<file path="config.mk">
export PLATFORM = asap7
export DESIGN_NAME = btb_fetch
export DESIGN_NICKNAME = d
export VERILOG_FILES = /design/src/rtl/btb_fetch.sv
export SDC_FILE = /design/constraint.sdc
export NUM_CORES = 2
export LEC_CHECK = 0
export ABC_AREA = 1
export BUFFER_PORTS_ARGS = -buffer_cell BUFx2_ASAP7_75t_R
export CAP_MARGIN = 30
export CELL_PAD_IN_SITES_DETAIL_PLACEMENT = 1
export CELL_PAD_IN_SITES_GLOBAL_PLACEMENT = 1
export CORE_ASPECT_RATIO = 1.2
export CORE_UTILIZATION = 49
export CORNER = BC
export DETAILED_ROUTE_END_ITERATION = 16
export PLACE_DENSITY_LB_ADDON = 0.1
export SYNTH_ARGS = -nofsm -noshare
export SYNTH_HDL_FRONTEND = slang
export SYNTH_SLANG_ARGS = --single-unit
</file>
<file path="constraint.sdc">
# times in ps, capacitances in fF
create_clock -name clk -period 970 [get_ports clk]
set_input_delay 48.5 -clock clk [delete_from_list [all_inputs] [get_ports clk]]
set_output_delay 48.5 -clock clk [all_outputs]
set_load 5 [all_outputs]
</file>
<file path="src/rtl/btb_fetch.sv">
// rtl/btb_fetch.sv - Fetch-PC register with a direct-mapped branch target buffer
//
// Holds the fetch PC and a 2**INDEX_SIZE-entry direct-mapped BTB. Each cycle
// the BTB is looked up with pcF; the next PC is chosen from redirect,
// stall, predicted-taken target or the sequential PC.
//
// Ports:
//   clk, reset      single clock, synchronous active-high reset
//   stallF          hold pcF
//   BpredF          taken/not-taken direction for the current pcF
//   redirectD       load redirect_pcD into pcF (wins over stallF)
//   redirect_pcD    corrected fetch PC
//   BtbWriteD       install/overwrite the entry for pcD with br_targetD
//   pcD             PC of the resolved control-transfer instruction
//   br_targetD      resolved target for pcD
//   btb_flush       invalidate all entries (wins over BtbWriteD)
//   pcF             registered fetch PC
//   pc_plus4F       pcF + 4
//   btb_hitF        valid tag match for pcF
//   pred_takenF     btb_hitF & BpredF
//   pred_targetF    stored target on a hit, else 0

module btb_fetch #(
    parameter int          INDEX_SIZE = 6,
    parameter logic [31:0] RESET_PC   = 32'h0000_0000
) (
    input  logic        clk,
    input  logic        reset,
    input  logic        stallF,
    input  logic        BpredF,
    input  logic        redirectD,
    input  logic [31:0] redirect_pcD,
    input  logic        BtbWriteD,
    input  logic [31:0] pcD,
    input  logic [31:0] br_targetD,
    input  logic        btb_flush,
    output logic [31:0] pcF,
    output logic [31:0] pc_plus4F,
    output logic        btb_hitF,
    output logic        pred_takenF,
    output logic [31:0] pred_targetF
);

    localparam int ENTRIES = 1 << INDEX_SIZE;
    localparam int TAG_W   = 30 - INDEX_SIZE;

    logic [31:0]           pc_q, pc_d;
    logic                  valid_q  [ENTRIES];
    logic                  valid_d  [ENTRIES];
    logic [TAG_W-1:0]      tag_q    [ENTRIES];
    logic [TAG_W-1:0]      tag_d    [ENTRIES];
    logic [31:0]           target_q [ENTRIES];
    logic [31:0]           target_d [ENTRIES];

    logic [INDEX_SIZE-1:0] rd_idx;
    logic [TAG_W-1:0]      rd_tag;
    logic [INDEX_SIZE-1:0] wr_idx;
    logic [TAG_W-1:0]      wr_tag;

    assign rd_idx = pc_q[INDEX_SIZE+1:2];
    assign rd_tag = pc_q[31:INDEX_SIZE+2];
    assign wr_idx = pcD[INDEX_SIZE+1:2];
    assign wr_tag = pcD[31:INDEX_SIZE+2];

    // Lookup reads the registered arrays, so a write in this cycle is only
    // seen from the next cycle on.
    assign pcF          = pc_q;
    assign pc_plus4F    = pc_q + 32'd4;
    assign btb_hitF     = valid_q[rd_idx] && (tag_q[rd_idx] == rd_tag);
    assign pred_takenF  = btb_hitF && BpredF;
    assign pred_targetF = btb_hitF ? target_q[rd_idx] : 32'd0;

    always_comb begin
        pc_d = pc_q + 32'd4;
        if (redirectD) begin
            pc_d = redirect_pcD;
        end else if (stallF) begin
            pc_d = pc_q;
        end else if (pred_takenF) begin
            pc_d = pred_targetF;
        end
    end

    always_comb begin
        valid_d  = valid_q;
        tag_d    = tag_q;
        target_d = target_q;
        if (btb_flush) begin
            for (int i = 0; i < ENTRIES; i++) begin
                valid_d[i] = 1'b0;
            end
        end else if (BtbWriteD && !reset) begin
            valid_d[wr_idx]  = 1'b1;
            tag_d[wr_idx]    = wr_tag;
            target_d[wr_idx] = br_targetD;
        end
    end

    // Tags and targets carry no reset; clearing the valid bits is enough.
    always_ff @(posedge clk) begin
        tag_q    <= tag_d;
        target_q <= target_d;
        if (reset) begin
            pc_q <= RESET_PC;
            for (int i = 0; i < ENTRIES; i++) begin
                valid_q[i] <= 1'b0;
            end
        end else begin
            pc_q    <= pc_d;
            valid_q <= valid_d;
        end
    end

endmodule

</file>
Yosys cells after proc, flatten, opt, wreduce, memory -nomap -nowiden --
Index checks and enable logic that the tools add are counted.
Cells by class: add/subtract/negate cells 1, magnitude comparators 3, equality and inequality tests 2, multiplexer cells 21, bitwise operators 4, reduce and logical (&&, ||, !) cells 7
Operator list (number):
- $bwmux W2048 | 1
- $bwmux W1536 | 1
- $mux W32 | 7
- $bmux W32 S6 | 1
- $demux W32 S6 | 1
- $bmux W24 S6 | 1
- $demux W24 S6 | 1
- $mux W24 | 3
- $or A64 B64 Y64 | 1
- $add A32 B3 Y32 const B | 1
- $eq A24 B24 Y1 | 1
- $ge A7 B7 Y1 const B | 2
- $not A6 Y7 | 2
- $lt A7 B1 Y1 const B | 1
- $bmux W1 S6 | 1
- $demux W1 S6 | 1
- $logic_and A1 B1 Y1 | 4
- $mux W1 | 3
- $ne A2 B1 Y1 const B | 1
- $reduce_and A2 Y1 | 1
- $reduce_or A2 Y1 | 1
- $logic_not A1 Y1 | 1
- $not A1 Y1 | 1
Storage, ports and cells: flip-flop bits (word level) 3680, input port bits 103, output and inout port bits 98, logic and storage cells 231

Longest topological paths before layout --
depth after elaboration 10, mapped depth 23

Worst setup path before layout --
Ideal clock, no wire load.
path kind register to output, from register pc_q[2], in the netlist pcF[2], to output pred_targetF[10], arrival 352.9 ps, required time 921.5 ps, slack 568.6 ps, stages on the path, launching flop included 17, buffers on the path 5, path through DFFHQNx1 -> BUFx12f -> NOR2x2 -> BUFx4f -> BUFx3 -> AOI22x1 -> AND3x1 -> NOR2x1 -> NOR2x1 -> OAI21x1 -> AOI21x1 -> NOR2x1 -> OR4x1 -> OR5x1 -> BUFx3 -> BUFx12f -> NOR3x2
Between the ends: longest elaborated chain between the ends 7, elaborated cells between the ends (all ways) 13
Ends and longest elaborated chain:
- from (decl) | RTL line 47 | logic [31:0] pc_q, pc_d;
- from (signal assigned) | RTL line 109 | pc_q <= pc_d;
- $not A6 Y7 (implied by the code) (*) | RTL line 69, 71
- $bmux W24 S6 | RTL line 69 | assign btb_hitF = valid_q[rd_idx] && (tag_q[rd_idx] == rd_tag);
- $mux W24 (implied by the code) (2 in a row) | RTL line 69
- $eq A24 B24 Y1 | RTL line 69
- $logic_and A1 B1 Y1 | RTL line 69
- $mux W32 (*) | RTL line 71 | assign pred_targetF = btb_hitF ? target_q[rd_idx] : 32'd0;
- to (decl) | RTL line 41 | output logic [31:0] pred_targetF
Mark *: on every way between the ends. The rest lies on a longest branch, timed or not. The select of a mux whose other input is x is not followed.

Worst setup path in the final report --
from register pc_q[2], in the netlist pcF[2], to output pred_targetF[27]
The elaborated chain is that of the path after synthesis.

==> key figures <==
Outcome
  – Outcome: finished, violations left
  – Failing checks: max-slew violations

Cells and area
  – Share of cells above drive strength 1: 11.6%
  – Fin util: 50.4%
  – Design Area, Final: 2670 um2
  – Fin cells: 20600
  – Antenna diodes: 0
  – Layout area overhead: 2.50%
  – Layout Nets: 19600

Die
  – Die W: 68.6 um
  – Io pins: 201
  – Die ar.: 5610 um2
  – Num rows: 295
  – Initial Util: 49.2%
  – Die height: 81.9 um
  – Core ar.: 5300 um2

Worst hold path
  – Min-delay src: pcD[29]
  – Worst Hold Depth: 3
  – Min-delay worst type: input pin to register
  – Hold Path End: tag_q[765]$_DFFE_PP_

Route
  – Routed wire per std cell: 3.84 um
  – DRT iter0 DRCs: 3864
  – Final wirelength: 79000 um
  – Vias per inst: 8.99
  – Post-route ant nets: 0
  – Pre-antenna DRT Iters: 7
  – Residual DRC: 0
  – Vias: 185000

CTS
  – CTS buffer count: 191
  – Post-CTS Resized: 0
  – CTS Buffer Depth: 4
  – # clock sinks: 3680
  – Clk slew on worst S/H paths: 16 ps
  – # Post-CTS Setup Buffers: 0
  – CTS tree: built
  – Worst skew pair latency: 117 ps
  – CTS Hold Buffers Added: 367
  – H-tree lvl count: 4
  – CTS Root Cell: BUFx16f

Logic synthesis
  – Synth unique cells: 46
  – Mapped cell area: 2610 um2
  – Share of the synthesized area in the top cell type: 41.2%
  – Synth Flop Type: DFFHQNx1
  – Cell taking the most area after synthesis: DFFHQNx1
  – Syn_nets: 20500
  – Synth cell count leaders: NOR2x1, AO21x1, DFFHQNx1
  – Post-synth ARST share: 0%
  – Synth Warn #: 1
  – Seq/Total Area, Yosys: 41.2%
  – Mean Syn Cell Area: 0.128 um2
  – Top cells by area, synth: DFFHQNx1, NOR2x1, AO21x1
  – Top-count cell post-synth: NOR2x1
  – Mapped Cells: 20400
  – Register bit count reported by yosys: 3680

Timing
  – Fin crit share: 91.0%
  – Final setup fails: 0
  – Final hold viol count: 0
  – Fin. max-slew vios: 36
  – Max frequency: 1.13 GHz
  – Final TNS setup: 0 ps
  – Slew @ Worst Pin: 344 ps
  – Clock skew: 13.4 ps
  – Post-layout min period: 883 ps
  – Relative slew slack: -7.41%
  – Unrepaired setup endpoints after global routing: false

Setup path
  – Buf/Inv on CP: 6
  – CP startpoint kind: register
  – CP Capture Type: output port
  – Delay-heaviest family, CP: buffers and inverters
  – Flop2flop setup slack: 141 ps
  – Worst EP arrival: 834 ps
  – Critical Path RT: 922 ps
  – Reg2Reg Capture Point: pcF[24]$_SDFFE_PP0P_
  – Critical path type: register to output port
  – Worst setup startpoint: pcF[2]$_SDFFE_PP0P_
  – R2R Path Start: pcF[2]$_SDFFE_PP0P_
  – Slowest Stage Delay on Critical Path: 83 ps
  – WP depth: 18
  – R2R depth: 23
  – Worst-path cell chain: BUFx6f > BUFx3 > BUFx6f > NOR2x1 > OAI21x1 > AND3x1 > OAI21x1 > NOR2x1 > OAI21x1 > AOI21x1 > NOR2x1 > AND3x1 > AND4x1 > NAND2x2 > BUFx3 > BUFx16f > NOR3x2 > BUFx2
  – Slowest cell on the critical path: DFFHQNx3
  – Critical Path Fanout Max: 83

Global route
  – Vias in the first global route: 160000
  – Maximum number of pins on one net before global-route repair: 117
  – Global-route wire length before repair: 109000 um
  – Total GRT Usage: 16.2%
  – GRT Residual Overflow: 0

Power and ir drop
  – Maximum vdd drop: 2980 uV
  – Pwr dens: 5640 nW/um2
  – Total power: 15100 uW
  – P_leak: 1.64 uW

Placement
  – Port bufs: 198
  – Routability cong.: 0.584
  – Detailed placement HPWL: 46000 um
  – Placed standard-cell area: 2530 um2
  – Placed Cells: 19800

Job
  – Max_cap viols: 0
[cell families (layout without fill, tap and decap cells)]
logic type                Yosys count  after routing  share of synthesized area (%)
DFF                              3680           3680                           41.2
xor gates and xnor gates           31             31                          0.191
AOI/OAI and AO/OA                7807           7807                           30.6
and+or+nand+nor                  5966           5966                           20.5
buffers and inverters            2895           2190                           7.55
[metal layers]
| layer | global-route usage, % | vias up | part of all wire [%] | wire, um |
|---|---|---|---|---|
| M1 | - | 65900 | - | - |
| M2 | 39.7 | 108000 | 39 | 31100 |
| M3 | 33.1 | 10400 | 48 | 37700 |
| M4 | 4.64 | 690 | 11 | 9010 |
| M5 | 1.43 | 47 | 1.3 | 994 |
| M6 | 0.0438 | 6 | 0.15 | 118 |
| M7 | 0.0683 | - | 0.060 | 47 |
[worst max path at each step]
stage          slack [ps]               end
2_1_floorplan         569  pred_targetF[10]
5_1_grt                61  pred_targetF[27]
3_3_place_gp          230   pred_targetF[2]
3_5_place_dp          222  pred_targetF[25]
4_1_cts                88  pred_targetF[25]
6_report               87  pred_targetF[27]
[area by class of cell]
| type | count | area (um2) |
|---|---|---|
| well taps | 887 | 25.9 |
| inverters | 878 | 39.5 |
| clock inverters | 27 | 2.38 |
| fillers | 34100 | 2630 |
| multi-input cells | 13800 | 1340 |
| clock buffers | 317 | 105 |
| repair buffers | 968 | 87.8 |
| flip-flops and latches | 3680 | 1070 |
[worst min-delay path, stage by stage]
cell	delay (ps)
BUFx2	11
BUFx2	39
AO21x1	34
[where the power goes]
part	internal, uW	switching (uW)
logic	1330	1480
clock network	3220	2130
registers	6490	403
total	11000	4020
[stage by stage]
stage	worst slack [ps]	hold slack, ps
finish	87.4	15.9
global route	61.5	14.7
CTS	87.5	0.00380
detailed placement	222	46.5
global placement	230	46.3
floorplan	569	45.4
[layout by cell type (no fill, tap or decap), types with 52 or more instances in the layout]
| cell | count |
|---|---|
| NOR2x1 | 5157 |
| AO21x1 | 4511 |
| DFFHQNx1 | 3674 |
| OAI21x1 | 1221 |
| AOI21x1 | 937 |
| INVx1 | 872 |
| OA21x2 | 601 |
| BUFx2 | 595 |
| NAND2x1 | 338 |
| BUFx3 | 258 |
| AO221x1 | 202 |
| BUFx24 | 195 |
| AND3x1 | 175 |
| BUFx6f | 126 |
| OA221x2 | 90 |
| OR4x1 | 71 |
| AND4x2 | 62 |
| AOI221x1 | 53 |
| AND2x2 | 52 |
[sequential cells by signal, summed over array words and instances (netlist names)]
name	cells
target_q	2048
tag_q	1536
valid_q	64
pcF	32
Power figures use the tool's default switching activity.
